**src/rtl/mc_control_unit_pkg.sv**
```systemverilog
// Shared types and encodings for the multi-cycle RV32I main controller.
package mc_control_unit_pkg;

  typedef enum logic [3:0] {
    S_FETCH      = 4'd0,
    S_FETCH_WAIT = 4'd1,
    S_DECODE     = 4'd2,
    S_EXEC       = 4'd3,
    S_ALU_WB     = 4'd4,
    S_MEM_ADDR   = 4'd5,
    S_MEM_REQ    = 4'd6,
    S_MEM_WAIT   = 4'd7,
    S_MEM_WB     = 4'd8,
    S_BRANCH     = 4'd9,
    S_JUMP       = 4'd10,
    S_TRAP       = 4'd11
  } state_e;

  localparam logic [6:0] OPC_OP     = 7'b0110011;
  localparam logic [6:0] OPC_OP_IMM = 7'b0010011;
  localparam logic [6:0] OPC_LUI    = 7'b0110111;
  localparam logic [6:0] OPC_AUIPC  = 7'b0010111;
  localparam logic [6:0] OPC_LOAD   = 7'b0000011;
  localparam logic [6:0] OPC_STORE  = 7'b0100011;
  localparam logic [6:0] OPC_BRANCH = 7'b1100011;
  localparam logic [6:0] OPC_JAL    = 7'b1101111;
  localparam logic [6:0] OPC_JALR   = 7'b1100111;
  localparam logic [6:0] OPC_FENCE  = 7'b0001111;

  localparam logic [1:0] PC_SRC_PC4  = 2'b00;
  localparam logic [1:0] PC_SRC_ALU  = 2'b01;
  localparam logic [1:0] PC_SRC_TRAP = 2'b10;

  localparam logic [1:0] WB_ALU = 2'b00;
  localparam logic [1:0] WB_MEM = 2'b01;
  localparam logic [1:0] WB_PC4 = 2'b10;

  localparam logic [1:0] SRC_A_RS1    = 2'b00;
  localparam logic [1:0] SRC_A_OLD_PC = 2'b01;
  localparam logic [1:0] SRC_A_ZERO   = 2'b10;

  localparam logic [1:0] SRC_B_RS2  = 2'b00;
  localparam logic [1:0] SRC_B_IMM  = 2'b01;
  localparam logic [1:0] SRC_B_FOUR = 2'b10;

  localparam logic [1:0] ALU_OP_ADD   = 2'b00;
  localparam logic [1:0] ALU_OP_CMP   = 2'b01;
  localparam logic [1:0] ALU_OP_RTYPE = 2'b10;
  localparam logic [1:0] ALU_OP_ITYPE = 2'b11;

  localparam logic [1:0] CAUSE_NONE    = 2'b00;
  localparam logic [1:0] CAUSE_ILLEGAL = 2'b01;
  localparam logic [1:0] CAUSE_TIMEOUT = 2'b10;

endpackage

```
**src/rtl/mc_control_unit_if.sv**
```systemverilog
// Shared instruction/data memory port handshake between controller and memory.
interface mc_control_unit_if;
  logic mem_req_o;
  logic mem_we_o;
  logic iord_o;
  logic mem_gnt_i;
  logic mem_rvalid_i;

  modport master (output mem_req_o, mem_we_o, iord_o, input mem_gnt_i, mem_rvalid_i);
  modport slave  (input mem_req_o, mem_we_o, iord_o, output mem_gnt_i, mem_rvalid_i);
endinterface

```
**src/rtl/mc_control_unit_timeout.sv**
```systemverilog
// Saturating wait-state counter; expired_o flags the last permitted cycle.
module mc_timeout_counter #(
  parameter int unsigned TIMEOUT_CYCLES = 16
) (
  input  logic clk_i,
  input  logic rst_ni,
  input  logic clear_i,
  input  logic enable_i,
  output logic expired_o
);

  if (TIMEOUT_CYCLES == 0) begin : g_off
    logic unused_inputs;
    assign unused_inputs = ^{clk_i, rst_ni, clear_i, enable_i};
    assign expired_o     = 1'b0;
  end else begin : g_on
    localparam int unsigned CW = (TIMEOUT_CYCLES > 1) ? $clog2(TIMEOUT_CYCLES) : 1;
    localparam logic [CW-1:0] LIMIT = CW'(TIMEOUT_CYCLES - 1);

    logic [CW-1:0] cnt_d, cnt_q;

    always_comb begin
      cnt_d = cnt_q;
      if (clear_i) begin
        cnt_d = '0;
      end else if (enable_i && (cnt_q != LIMIT)) begin
        cnt_d = cnt_q + CW'(1);
      end
    end

    always_ff @(posedge clk_i or negedge rst_ni) begin
      if (!rst_ni) cnt_q <= '0;
      else         cnt_q <= cnt_d;
    end

    assign expired_o = enable_i && (cnt_q == LIMIT);
  end

endmodule

```
**src/rtl/mc_control_unit.sv**
```systemverilog
// Multi-cycle RV32I main controller: sequences fetch/decode/execute/memory/writeback
// over a shared memory port and traps on illegal opcodes and bus timeouts.
module mc_control_unit
  import mc_control_unit_pkg::*;
#(
  parameter int unsigned TIMEOUT_CYCLES = 16,
  parameter int unsigned ALU_OP_W       = 2
) (
  input  logic                clk_i,
  input  logic                rst_ni,
  input  logic [31:0]         instr_i,
  mc_control_unit_if.master   mem,
  input  logic                branch_taken_i,
  output logic                ir_write_o,
  output logic                pc_write_o,
  output logic [1:0]          pc_src_o,
  output logic                reg_write_o,
  output logic [1:0]          wb_sel_o,
  output logic [1:0]          alu_src_a_o,
  output logic [1:0]          alu_src_b_o,
  output logic [ALU_OP_W-1:0] alu_op_o,
  output logic                trap_o,
  output logic [1:0]          trap_cause_o,
  output logic [3:0]          state_o
);

  state_e     state_d, state_q;
  logic [1:0] trap_cause_d, trap_cause_q;
  logic [6:0] opcode;
  logic       wait_state, expired;
  logic       mem_req, mem_we, iord;
  logic       unused_instr;

  assign opcode       = instr_i[6:0];
  assign unused_instr = ^instr_i[31:7];
  assign wait_state   = (state_q == S_FETCH)    || (state_q == S_FETCH_WAIT) ||
                        (state_q == S_MEM_REQ)  || (state_q == S_MEM_WAIT);

  mc_timeout_counter #(
    .TIMEOUT_CYCLES(TIMEOUT_CYCLES)
  ) u_timeout (
    .clk_i    (clk_i),
    .rst_ni   (rst_ni),
    .clear_i  (state_d != state_q),
    .enable_i (wait_state),
    .expired_o(expired)
  );

  // Awaited handshake events are tested before expiry so a coincident event wins.
  always_comb begin
    state_d      = state_q;
    trap_cause_d = trap_cause_q;
    unique case (state_q)
      S_FETCH: begin
        if (mem.mem_gnt_i)  state_d = S_FETCH_WAIT;
        else if (expired) begin state_d = S_TRAP; trap_cause_d = CAUSE_TIMEOUT; end
      end
      S_FETCH_WAIT: begin
        if (mem.mem_rvalid_i) state_d = S_DECODE;
        else if (expired) begin state_d = S_TRAP; trap_cause_d = CAUSE_TIMEOUT; end
      end
      S_DECODE: begin
        unique case (opcode)
          OPC_OP, OPC_OP_IMM, OPC_LUI, OPC_AUIPC: state_d = S_EXEC;
          OPC_LOAD, OPC_STORE:                    state_d = S_MEM_ADDR;
          OPC_BRANCH:                             state_d = S_BRANCH;
          OPC_JAL, OPC_JALR:                      state_d = S_JUMP;
          OPC_FENCE:                              state_d = S_FETCH;
          default: begin state_d = S_TRAP; trap_cause_d = CAUSE_ILLEGAL; end
        endcase
      end
      S_EXEC:     state_d = S_ALU_WB;
      S_MEM_ADDR: state_d = S_MEM_REQ;
      S_MEM_REQ: begin
        if (mem.mem_gnt_i) state_d = (opcode == OPC_STORE) ? S_FETCH : S_MEM_WAIT;
        else if (expired) begin state_d = S_TRAP; trap_cause_d = CAUSE_TIMEOUT; end
      end
      S_MEM_WAIT: begin
        if (mem.mem_rvalid_i) state_d = S_MEM_WB;
        else if (expired) begin state_d = S_TRAP; trap_cause_d = CAUSE_TIMEOUT; end
      end
      default: state_d = S_FETCH;
    endcase
  end

  always_ff @(posedge clk_i or negedge rst_ni) begin
    if (!rst_ni) begin
      state_q      <= S_FETCH;
      trap_cause_q <= CAUSE_NONE;
    end else begin
      state_q      <= state_d;
      trap_cause_q <= trap_cause_d;
    end
  end

  // Decode is gated by rst_ni so every output reads zero while reset is held.
  always_comb begin
    mem_req     = 1'b0;
    mem_we      = 1'b0;
    iord        = 1'b0;
    ir_write_o  = 1'b0;
    pc_write_o  = 1'b0;
    pc_src_o    = PC_SRC_PC4;
    reg_write_o = 1'b0;
    wb_sel_o    = WB_ALU;
    alu_src_a_o = SRC_A_RS1;
    alu_src_b_o = SRC_B_RS2;
    alu_op_o    = ALU_OP_W'(ALU_OP_ADD);
    trap_o      = 1'b0;
    if (rst_ni) begin
      unique case (state_q)
        S_FETCH: mem_req = 1'b1;
        S_FETCH_WAIT: begin
          ir_write_o = mem.mem_rvalid_i;
          pc_write_o = mem.mem_rvalid_i;
        end
        S_DECODE: begin
          alu_src_a_o = SRC_A_OLD_PC;
          alu_src_b_o = SRC_B_IMM;
        end
        S_EXEC: begin
          unique case (opcode)
            OPC_OP:     alu_op_o = ALU_OP_W'(ALU_OP_RTYPE);
            OPC_OP_IMM: begin alu_src_b_o = SRC_B_IMM; alu_op_o = ALU_OP_W'(ALU_OP_ITYPE); end
            OPC_LUI:    begin alu_src_a_o = SRC_A_ZERO;   alu_src_b_o = SRC_B_IMM; end
            OPC_AUIPC:  begin alu_src_a_o = SRC_A_OLD_PC; alu_src_b_o = SRC_B_IMM; end
            default: ;
          endcase
        end
        S_ALU_WB:   reg_write_o = 1'b1;
        S_MEM_ADDR: alu_src_b_o = SRC_B_IMM;
        S_MEM_REQ: begin
          mem_req = 1'b1;
          iord    = 1'b1;
          mem_we  = (opcode == OPC_STORE);
        end
        S_MEM_WB: begin
          reg_write_o = 1'b1;
          wb_sel_o    = WB_MEM;
        end
        S_BRANCH: begin
          alu_op_o   = ALU_OP_W'(ALU_OP_CMP);
          pc_write_o = branch_taken_i;
          pc_src_o   = PC_SRC_ALU;
        end
        S_JUMP: begin
          reg_write_o = 1'b1;
          wb_sel_o    = WB_PC4;
          pc_write_o  = 1'b1;
          pc_src_o    = PC_SRC_ALU;
          if (opcode == OPC_JALR) alu_src_b_o = SRC_B_IMM;
        end
        S_TRAP: begin
          trap_o     = 1'b1;
          pc_write_o = 1'b1;
          pc_src_o   = PC_SRC_TRAP;
        end
        default: ;
      endcase
    end
  end

  assign mem.mem_req_o = mem_req;
  assign mem.mem_we_o  = mem_we;
  assign mem.iord_o    = iord;
  assign trap_cause_o  = trap_cause_q;
  assign state_o       = state_q;

endmodule

```
**src/flat_wrapper.sv**
```systemverilog
// flat-port wrapper written by rule: the top's interface ports become plain ports
module mc_control_unit_flat import mc_control_unit_pkg::*;
#(
  parameter int unsigned TIMEOUT_CYCLES = 16,
  parameter int unsigned ALU_OP_W       = 2
)
  (clk_i, rst_ni, instr_i, branch_taken_i, ir_write_o, pc_write_o, pc_src_o, reg_write_o, wb_sel_o, alu_src_a_o, alu_src_b_o, alu_op_o, trap_o, trap_cause_o, state_o, mem_mem_req_o, mem_mem_we_o, mem_iord_o, mem_mem_gnt_i, mem_mem_rvalid_i);
  mc_control_unit_if mem_i ();
  input  logic clk_i;
  input  logic rst_ni;
  input  logic [31:0] instr_i;
  input  logic branch_taken_i;
  output logic ir_write_o;
  output logic pc_write_o;
  output logic [1:0] pc_src_o;
  output logic reg_write_o;
  output logic [1:0] wb_sel_o;
  output logic [1:0] alu_src_a_o;
  output logic [1:0] alu_src_b_o;
  output logic [ALU_OP_W-1:0] alu_op_o;
  output logic trap_o;
  output logic [1:0] trap_cause_o;
  output logic [3:0] state_o;
  output wire logic [$bits(mem_i.mem_req_o)-1:0] mem_mem_req_o;
  output wire logic [$bits(mem_i.mem_we_o)-1:0] mem_mem_we_o;
  output wire logic [$bits(mem_i.iord_o)-1:0] mem_iord_o;
  input wire logic [$bits(mem_i.mem_gnt_i)-1:0] mem_mem_gnt_i;
  input wire logic [$bits(mem_i.mem_rvalid_i)-1:0] mem_mem_rvalid_i;
  assign mem_mem_req_o = mem_i.mem_req_o;
  assign mem_mem_we_o = mem_i.mem_we_o;
  assign mem_iord_o = mem_i.iord_o;
  assign mem_i.mem_gnt_i = mem_mem_gnt_i;
  assign mem_i.mem_rvalid_i = mem_mem_rvalid_i;
  mc_control_unit #(.TIMEOUT_CYCLES(TIMEOUT_CYCLES), .ALU_OP_W(ALU_OP_W)) u_core (.clk_i(clk_i), .rst_ni(rst_ni), .instr_i(instr_i), .mem(mem_i), .branch_taken_i(branch_taken_i), .ir_write_o(ir_write_o), .pc_write_o(pc_write_o), .pc_src_o(pc_src_o), .reg_write_o(reg_write_o), .wb_sel_o(wb_sel_o), .alu_src_a_o(alu_src_a_o), .alu_src_b_o(alu_src_b_o), .alu_op_o(alu_op_o), .trap_o(trap_o), .trap_cause_o(trap_cause_o), .state_o(state_o));
endmodule
```
**config.mk**
```make
export PLATFORM = asap7
export DESIGN_NAME = mc_control_unit_flat
export DESIGN_NICKNAME = d
export VERILOG_FILES = /design/src/rtl/mc_control_unit_pkg.sv /design/src/rtl/mc_control_unit_if.sv /design/src/rtl/mc_control_unit_timeout.sv /design/src/rtl/mc_control_unit.sv /design/src/flat_wrapper.sv
export SDC_FILE = /design/constraint.sdc
export NUM_CORES = 1
export LEC_CHECK = 0
export ABC_AREA = 0
export BUFFER_PORTS_ARGS = -buffer_cell BUFx2_ASAP7_75t_R
export CORE_MARGIN = 1.5
export CORE_UTILIZATION = 35
export CORNER = TC
export DETAILED_ROUTE_END_ITERATION = 10
export PLACE_DENSITY_LB_ADDON = 0.08
export SYNTH_ARGS = -nofsm -noshare
export SYNTH_HDL_FRONTEND = slang
export SYNTH_SLANG_ARGS = --single-unit
```
**constraint.sdc**
```tcl
# times in ps, capacitances in fF
create_clock -name clk_i -period 230 [get_ports clk_i]
set_input_delay 23 -clock clk_i [delete_from_list [all_inputs] [get_ports clk_i]]
set_output_delay 23 -clock clk_i [all_outputs]
set_load 5 [all_outputs]
```
### Yosys cells after proc, flatten, opt, wreduce, memory -nomap -nowiden

Index checks and enable logic that the tools add are counted.

* bits in registers: 10
* bits of input ports: 37
* output and inout bits: 23

* add/subtract/negate cells: 1
* equal/unequal tests: 27
* multiplexer cells: 43
* reduce and logical (&&, ||, !) cells: 20

Operators with widths (count)
* $mux 4: 7
* $pmux 4 s7: 1
* $pmux 2 s2: 6
* $eq 7x6->1 const B: 3
* $eq 7x7->1 const B: 3
* $eq 4x4->1 const B: 5
* $pmux 4 s5: 1
* $mux 2: 9
* $eq 4x3->1 const B: 4
* $mux 1: 15
* $eq 7x5->1 const B: 2
* $reduce_or 2->1: 7
* $pmux 2 s3: 2
* $reduce_or 10->1: 1
* $eq 4x2->1 const B: 2
* $eq 7x2->1 const B: 1
* $eq 7x4->1 const B: 1
* $ne 2x2->1 const B: 3
* $reduce_or 3->1: 2
* $add 4x1->4 const B: 1
* $eq 4x1->1 const B: 1
* $logic_not 4->1: 1
* $ne 4x4->1: 1
* $ne 4x4->1 const B: 1
* other kinds (8): 11

### Logic depth before layout (Yosys ltp)

Gate-level depths: netlist (run 1).

* word-level depth: 10
* depth in mapped cells: 6
* mapped depth without buffers: 5

### Modules after synthesis

A second synthesis (run 1) with hierarchy kept.

* cells, all modules: 150
* area, all modules: 16.680 um^2

By module, submodules not included
* mc_control_unit: times used 1, cells each 128, area an instance 13.574 um^2
* mc_timeout_counter: times used 1, cells each 22, area an instance 3.106 um^2

### Worst setup path after synthesis (run 1)

Ideal clock, no wire load.

* path type: flip-flop to output port
* start: register u_core.state_q[0] (netlist: u_core.state_o[0])
* end: output alu_op_o[0]
* data arrival time: 258.1 ps
* data required time: 207.0 ps
* path slack: -51.1 ps
* stages on the path, launching flop included: 5
* path buffers: 0
* cells stage by stage: DFFASRHQNx1 > INVx2 > AND4x1 > AND5x2 > AO32x1

* word-level cells in the longest chain between the ends: 3
* elaborated cells between the ends (all ways): 4
* those cells by class: eq/ne: 2; mux: 2

Ends and longest elaborated chain
* from (decl): line mc_control_unit.sv:27 `state_e state_d, state_q;`
* from (signal assigned): line mc_control_unit.sv:91 `state_q <= state_d;`
* $eq 4x4->1 or $eq 4x2->1 (tied branches): line mc_control_unit.sv:111 `unique case (state_q)`
* $pmux 2 s2 (*): line mc_control_unit.sv:111
* $mux 2 (*): line mc_control_unit.sv:110 `if (rst_ni) begin`
* to (decl): line flat_wrapper.sv:20 `output logic [ALU_OP_W-1:0] alu_op_o;`

Every way passes the cells marked *; elsewhere a longest branch is shown, timed or not.

### Final worst setup path (run 1)

Same ends and word-level chain as after synthesis.

==> impl_metrics.ini, run 1 <==
[clock_tree]
cts.htree.levels = 1
cts_tree = built
clock-sinks = 10
clockRootBuffer = BUFx2
clockBufferDepth = 2
cts.clk_slew.worst_paths_ps = 19
cts_buffers = 3
clk_latency_ps = 39

[timing]
slew-limit-headroom = 0.817
finalSetupViolCount = 28
hold_viol = 0
fin_ws_ps = -72.1
tightest_slew_ps = 58.6
setup_tns_ps = -1192
max_freq_mhz = 3310
fin_worst_skew_ps = 2.19
grt_setup_unrepaired = true
slew_violations = 0
period_needed_ps = 302
period_share = 1.31

[floorplanning]
core_um2 = 39.9
rows = 23
die_w_um = 9.48
die_h_um = 9.48
initial_core_util = 0.369
die-area_um2 = 89.9
num_io_pins = 60

[run_status]
violations = negative setup slack
outcome = finished with violations

[grt]
grt_pass1_vias = 1585
grt_max_degree = 12
grt.total_usage = 0.0640
overflow = 0
grt_pass1_wl_um = 740

[synth]
yosys_warnings = 1
ys_seq_area_frac = 0.258
ys_types = 29
postSynthAreaPerCell_um2 = 0.113
synthArstFlopShare = 1.00
synthCells = 130
ys.flop_type = DFFASRHQNx1
syn_area_um2 = 14.7
ys_ff_latch = 10

[pwr]
power.density_nw_per_um2 = 27000
vdd_drop_max_mv = 8.37
p_leak_nw = 29.3
power_uw = 723

[layout]
layout_commonest_cell = BUFx3
finalCoreUtilization = 0.671
drive_gt1_frac = 0.565
final_cell_mix = 40 x BUFx3, 26 x BUFx6f, 20 x BUFx2
antennaDiodeCount = 0
nets = 261
area_growth_pct = 82.1

[drt]
antenna_left = 0
dr_wl_m4_um = 48
wl_per_cell_um = 1.75
vias = 1604
dr.pass1.iters = 4
vias_per_cell = 5.96
drtIter0Drc = 37
wl_m3_um = 237
drcViolationCount = 0
drt-m2-wl_um = 173
drt-total-wl_um = 471

[placement]
portBuffers = 33
place.detailed.hpwl_um = 357
place_ws_ps = -31.8
gp_congestion = 0.492

[setup_path]
crit_required_ps = 207
crit_fanout = 4
path_class = flip-flop to primary output
endpoint_kind = primary output
cp-start-kind = flip-flop
critPathArrivalTime_ps = 279
crit_chain = INVx3 > AND4x1 > BUFx3 > AND5x2 > AO32x2 > BUFx6f
slowest_stage = DFFASRHQNx1
slowest_delay_ps = 81

[min_path]
hold_class = primary input to flip-flop

[run]
maxCapViolations = 0
routing by layer:
metal	vias up	track usage	part of all wire
M2	854	0.140	0.37
M7	-	0	0
M5	0	0.0137	0.023
M1	642	-	-
M3	94	0.133	0.50
M4	14	0.0233	0.10
M6	0	0	0
kinds of logic (layout without fill, tap and decap cells):
| group | after synthesis | after routing | share of synthesized area |
|---|---|---|---|
| and+or+nand+nor | 64 | 64 | 0.424 |
| DFF | 10 | 10 | 0.258 |
| AOI/OAI and AO/OA | 29 | 29 | 0.202 |
| xor gates and xnor gates | 2 | 2 | 0.0218 |
| other | 2 | 11 | 0.00595 |
| buffers and inverters | 23 | 107 | 0.0882 |
cell usage after synthesis (3+ instances only):
cell type	n	area, um2
OR4x1	8	0.816
BUFx2	5	0.365
AO21x1	13	1.14
DFFASRHQNx1	10	3.79
INVx1	14	0.612
OA21x2	5	0.510
OR3x1	5	0.437
NOR2x1	4	0.350
AND4x1	7	0.714
AND3x1	17	1.49
AOI21x1	4	0.467
AO32x1	3	0.350
AND2x2	7	0.612
NAND2x1	9	0.787
state kept, by name, summed over array words and instances, names as in the netlist:
register	cells
u_core.state_o	4
u_core.trap_cause_o	2
u_core.u_timeout.g_on.cnt_q	4
power breakdown:
part	leakage (nW)	switching [mW]	internal, mW
Combinational	27.3	0.250	0.344
Clock	0.443	0.0175	0.0278
Sequential	1.58	0.0154	0.0683
worst max-delay path, delay by kind of cell (launching register included):
| kind | cells | cell delay [ps] |
|---|---|---|
| compound gates | 1 | 31 |
| buf+inv | 3 | 56 |
| simple gates | 2 | 70 |
| flops | 1 | 81 |
final cells by class:
class | instances | area, um2
clock buffer | 4 | 0.394
tap | 46 | 1.34
inverter | 16 | 0.831
sequential | 10 | 3.79
tie | 11 | 0.481
timing repair buffer | 87 | 9.43
multi-input combinational | 95 | 10.5
fill | 225 | 13.1
worst paths after layout:
check / start / end / slack [ps] / depth (start not counted)
max: u_core.state_o[0]$_DFF_PN0_ / alu_op_o[0] / -72 / 6
min: mem_mem_gnt_i / u_core.state_o[3]$_DFF_PN0_ / 22 / 3
max reg2reg: u_core.state_o[1]$_DFF_PN0_ / u_core.trap_cause_o[1]$_DFFE_PN0P_ / -49 / 9
min reg2reg: u_core.trap_cause_o[1]$_DFFE_PN0P_ / u_core.trap_cause_o[1]$_DFFE_PN0P_ / 57 / 1
max in group asynchronous: rst_ni / u_core.state_o[2]$_DFF_PN0_ / 181 / 3
min in group asynchronous: rst_ni / u_core.state_o[0]$_DFF_PN0_ / 25 / 3
metrics by stage:
step	cells	hold slack (ps)	area, um2
finish	269	22.2	26.8
global route	269	20.9	26.8
CTS	262	20.7	25.0
detailed placement	243	26.1	21.6
global placement	243	25.4	21.6
floorplan	139	1.84	15.5
repair_timing:
item / 4_1_cts / 5_1_grt
pin swaps: 15 / 14
setup buffers: 13 / 10
hold buffers: 2 / 0
endpoints found under the setup margin: 25 / 28
gates resized for setup: 55 / 24
hold endpoints to repair: 2 / 0
No activity file was read; power rests on OpenSTA's default activity.
==> inputs of run 2 (changes only) <==
--- a/config.mk
+++ b/config.mk
@@ -15,3 +15,4 @@
 export SYNTH_ARGS = -nofsm -noshare
 export SYNTH_HDL_FRONTEND = slang
 export SYNTH_SLANG_ARGS = --single-unit
+export TNS_END_PERCENT = 20
==> impl_metrics.ini, run 2 (synthesis gave the netlist of run 1 again) <==
[setup_path]
path_class = flip-flop to primary output
path_depth = 6
crit_buf_inv = 2
reg2regPathDepth = 6
slowest_stage = DFFASRHQNx1
endpoint_kind = primary output
crit_fanout = 4
cp-start-kind = flip-flop
crit_required_ps = 207
critPathArrivalTime_ps = 274
crit_chain = INVx3 > AND4x1 > AND4x1 > OR4x1 > AO22x2 > BUFx6f
cp_common_cell = AND4x1
critical_path.top_delay_family = simple AND/OR/NAND/NOR gates
slowest_delay_ps = 78

[timing]
slew_violations = 0
whs_ps = 3.09
hold_viol = 0
period_needed_ps = 297
max_freq_mhz = 3370
setup_tns_ps = -840
grt_setup_unrepaired = true
period_share = 1.29
finalSetupViolCount = 25
slew-limit-headroom = 0.818
fin_ws_ps = -66.6
fin_worst_skew_ps = 2.58
tightest_slew_ps = 58.3

[grt]
grt_pass1_wl_um = 666
grt_pass1_vias = 1390
overflow = 0
grt.total_usage = 0.0567
grt_max_degree = 15

[drt]
drcViolationCount = 0
drt-total-wl_um = 417
wl_per_cell_um = 1.70
vias_per_cell = 6.13
wl_m3_um = 204
dr_wl_m4_um = 40
topRoutingLayerUsed = M5
dr.pass1.iters = 3
drtIter0Drc = 18
drt-m2-wl_um = 163
antenna_left = 0
vias = 1502

[floorplanning]
rows = 23
core_um2 = 39.9
die_w_um = 9.48
die-area_um2 = 89.9
die_h_um = 9.48
num_io_pins = 60
initial_core_util = 0.369

[placement]
place.detailed.hpwl_um = 346
place_ws_ps = -35.8
gp_congestion = 0.490
portBuffers = 33

[clock_tree]
clockBufferDepth = 2
clock-sinks = 10
clockRootBuffer = BUFx2
clk_latency_ps = 39
cts.clk_slew.worst_paths_ps = 18
cts_buffers = 3
cts_tree = built
cts.htree.levels = 1

[layout]
nets = 238
antennaDiodeCount = 0
drive_gt1_frac = 0.462
layout_commonest_cell = BUFx3
area_growth_pct = 51.5
fillCellCount = 236
final_cell_mix = 37 x BUFx3, 20 x BUFx2, 15 x AND3x1

[min_path]
hold_class = primary input to asynchronous set/reset pin

[run_status]
outcome = finished with violations
violations = negative setup slack

[pwr]
vdd_drop_max_mv = 6.44
p_leak_nw = 21.5
power.density_nw_per_um2 = 23300

[run]
maxCapViolations = 0
[run 2: changes by cell type in the layout (fill, tap and decap cells not counted), sizes merged]
cell,change
BUF,-24
[run 2: stage by stage]
stage | instance area (um2) | total power, mW | cells | util
after floorplan | 15.1 | 0.341 | 139 | -
after global placement | 21.0 | 0.451 | 240 | 0.526
after detailed placement | 21.0 | 0.455 | 240 | 0.526
after CTS | 22.2 | 0.519 | 245 | 0.557
after global routing | 22.3 | 0.539 | 245 | 0.559
final | 22.3 | 0.520 | 245 | 0.559
[run 2: area by class of cell]
type                    instances  area, um2  share of cell area
multi-input cells              95       9.77               0.438
flip-flops and latches         10       3.79               0.170
tie cells                      11      0.481              0.0216
clock buffers                   3      0.219             0.00981
inverters                      16      0.758              0.0340
repair buffers                 64       5.93               0.266
well taps                      46       1.34              0.0602
[run 2: where the power goes]
| group | internal [mW] | switching (mW) |
|---|---|---|
| registers | 0.0684 | 0.0167 |
| logic | 0.204 | 0.201 |
| clock network | 0.0134 | 0.0158 |
| total | 0.286 | 0.234 |
[run 2: metal layers]
layer  vias up  GRT usage
M7           -          0
M2         808      0.124
M3          81      0.118
M1         595          -
M4          18     0.0224
M6           0          0
M5           0    0.00898
[run 2: timing repair]
item                       CTS  global route
resized for setup           33             2
pin swaps                   14             1
hold buffers                 0             0
setup buffers                2             0
gates cloned                 0             0
setup endpoints to repair   26            26
[run 2: worst paths after layout]
path                                                     from                                       end  slack, ps
max                               u_core.state_o[0]$_DFF_PN0_                            alu_src_b_o[0]        -67
min reg2reg                u_core.trap_cause_o[1]$_DFFE_PN0P_        u_core.trap_cause_o[1]$_DFFE_PN0P_         57
max reg2reg                       u_core.state_o[3]$_DFF_PN0_        u_core.trap_cause_o[0]$_DFFE_PN0P_        -36
max in group asynchronous                              rst_ni  u_core.u_timeout.g_on.cnt_q[3]$_DFF_PN0_        207
min in group clk_i                              mem_mem_gnt_i               u_core.state_o[3]$_DFF_PN0_         24
min                                                    rst_ni               u_core.state_o[1]$_DFF_PN0_          3
==> inputs of run 3 (changes only) <==
--- a/config.mk
+++ b/config.mk
@@ -7,11 +7,11 @@
 export LEC_CHECK = 0
 export ABC_AREA = 0
 export BUFFER_PORTS_ARGS = -buffer_cell BUFx2_ASAP7_75t_R
-export CORE_MARGIN = 1.5
+export CORE_MARGIN = 1.2
 export CORE_UTILIZATION = 35
 export CORNER = TC
 export DETAILED_ROUTE_END_ITERATION = 10
-export PLACE_DENSITY_LB_ADDON = 0.08
+export PLACE_DENSITY = 0.67
 export SYNTH_ARGS = -nofsm -noshare
 export SYNTH_HDL_FRONTEND = slang
 export SYNTH_SLANG_ARGS = --single-unit
==> constraint.sdc (replaced) <==
# times in ps, capacitances in fF
create_clock -name clk_i -period 230 [get_ports clk_i]
set_input_delay 46 -clock clk_i [delete_from_list [all_inputs] [get_ports clk_i]]
set_output_delay 46 -clock clk_i [all_outputs]
set_load 5 [all_outputs]
==> impl_metrics.ini, run 3 (synthesis gave the netlist of run 1 again) <==
[pwr]
p_leak_nw = 25.0
power_uw = 596
power.density_nw_per_um2 = 24300
vdd_drop_max_mv = 7.03

[layout]
layout_commonest_cell = BUFx3
fillCellCount = 225
fin_cells = 261
area_growth_pct = 66.6
nets = 253
antennaDiodeCount = 0
final_cell_mix = 49 x BUFx3, 17 x BUFx2, 15 x AND3x1
drive_gt1_frac = 0.512

[placement]
portBuffers = 33
gp_congestion = 0.489
place.detailed.hpwl_um = 354
dp_cells = 252

[timing]
finalSetupViolCount = 29
hold_viol = 0
period_needed_ps = 322
whs_ps = 21.1
fin_worst_skew_ps = 2.59
slew-limit-headroom = 0.836
tightest_slew_ps = 52.5
max_freq_mhz = 3110
fin_ws_ps = -91.6
period_share = 1.40
setup_tns_ps = -1304
slew_violations = 0
grt_setup_unrepaired = true

[drt]
wl_per_cell_um = 1.63
dr.pass1.iters = 2
antenna_left = 0
vias_per_cell = 6.09
drtIter0Drc = 32
vias = 1589
drt-total-wl_um = 425
drcViolationCount = 0

[grt]
grt.total_usage = 0.0669
grt_max_degree = 13
overflow = 0
grt_pass1_wl_um = 699
grt_pass1_vias = 1583

[setup_path]
path_class = flip-flop to primary output
critPathArrivalTime_ps = 276
endpoint_kind = primary output
crit_required_ps = 184
ff2ff_setup_slack_ps = -37
cp-start-kind = flip-flop
crit_fanout = 3

[floorplanning]
die_h_um = 8.88
initial_core_util = 0.369
num_io_pins = 60
die_w_um = 8.88
core_um2 = 39.9
die-area_um2 = 78.9
rows = 23

[clock_tree]
cts_tree = built
cts.htree.levels = 1
clk_latency_ps = 40
clockBufferDepth = 2
clock-sinks = 10
clockRootBuffer = BUFx2
cts.clk_slew.worst_paths_ps = 21
cts_buffers = 3

[min_path]
hold_class = primary input to asynchronous set/reset pin

[run_status]
outcome = finished with violations
violations = negative setup slack

[run]
maxCapViolations = 0
-- run 3: worst paths after layout --
| check | from | to | depth (start not counted) |
|---|---|---|---|
| max in group asynchronous | rst_ni | u_core.u_timeout.g_on.cnt_q[1]$_DFF_PN0_ | 2 |
| min reg2reg | u_core.trap_cause_o[1]$_DFFE_PN0P_ | u_core.trap_cause_o[1]$_DFFE_PN0P_ | 1 |
| min | rst_ni | u_core.state_o[1]$_DFF_PN0_ | 2 |
| min in group clk_i | u_core.trap_cause_o[1]$_DFFE_PN0P_ | u_core.trap_cause_o[1]$_DFFE_PN0P_ | 1 |
| max reg2reg | u_core.state_o[0]$_DFF_PN0_ | u_core.trap_cause_o[0]$_DFFE_PN0P_ | 8 |
| max | u_core.state_o[0]$_DFF_PN0_ | alu_src_b_o[0] | 6 |
-- run 3: through the flow --
stage                     setup WS [ps]  instance area [um2]  utilization
final                             -91.6                 24.5        0.614
after global routing              -99.5                 24.5        0.614
after CTS                         -89.8                 24.2        0.605
after detailed placement          -51.2                 22.0        0.551
after global placement            -50.2                 22.0        0.551
after floorplan                   -58.3                 15.1            -
-- run 3: where the power goes --
| group | switching, mW | internal [mW] | total [mW] |
|---|---|---|---|
| logic | 0.215 | 0.250 | 0.465 |
| clock network | 0.0188 | 0.0278 | 0.0466 |
| registers | 0.0163 | 0.0682 | 0.0845 |
| total | 0.250 | 0.346 | 0.596 |
-- run 3: critical path: stages, from the launching register on --
cell and delay (ps):
DFFASRHQNx1 79, INVx3 14, AND4x1 39, AND4x1 41
OR4x1 20, AO22x2 22, BUFx6f 19
-- run 3: what timing repair did --
item | CTS | global route
setup buffers | 4 | 2
setup endpoints to repair | 30 | 30
pin swaps | 15 | 7
resized for setup | 50 | 7
hold buffers | 0 | 0
hold endpoints to repair | 0 | 0
-- run 3: area by class of cell --
type | instances | area, um2 | area share
multi-input cells | 95 | 9.99 | 0.407
repair buffers | 79 | 7.73 | 0.315
flip-flops and latches | 10 | 3.79 | 0.155
well taps | 46 | 1.34 | 0.0547
inverters | 16 | 0.787 | 0.0321
tie cells | 11 | 0.481 | 0.0196
clock buffers | 4 | 0.394 | 0.0161
-- run 3: per-layer routing --
layer / GRT usage / up-vias / routed length, um
M2: 0.142 / 837 / 152
M1: - / 626 / -
M4: 0.0194 / 20 / 43
M7: 0 / - / 0
M3: 0.144 / 106 / 211
M6: 0 / 0 / 0
M5: 0.0164 / 0 / 17
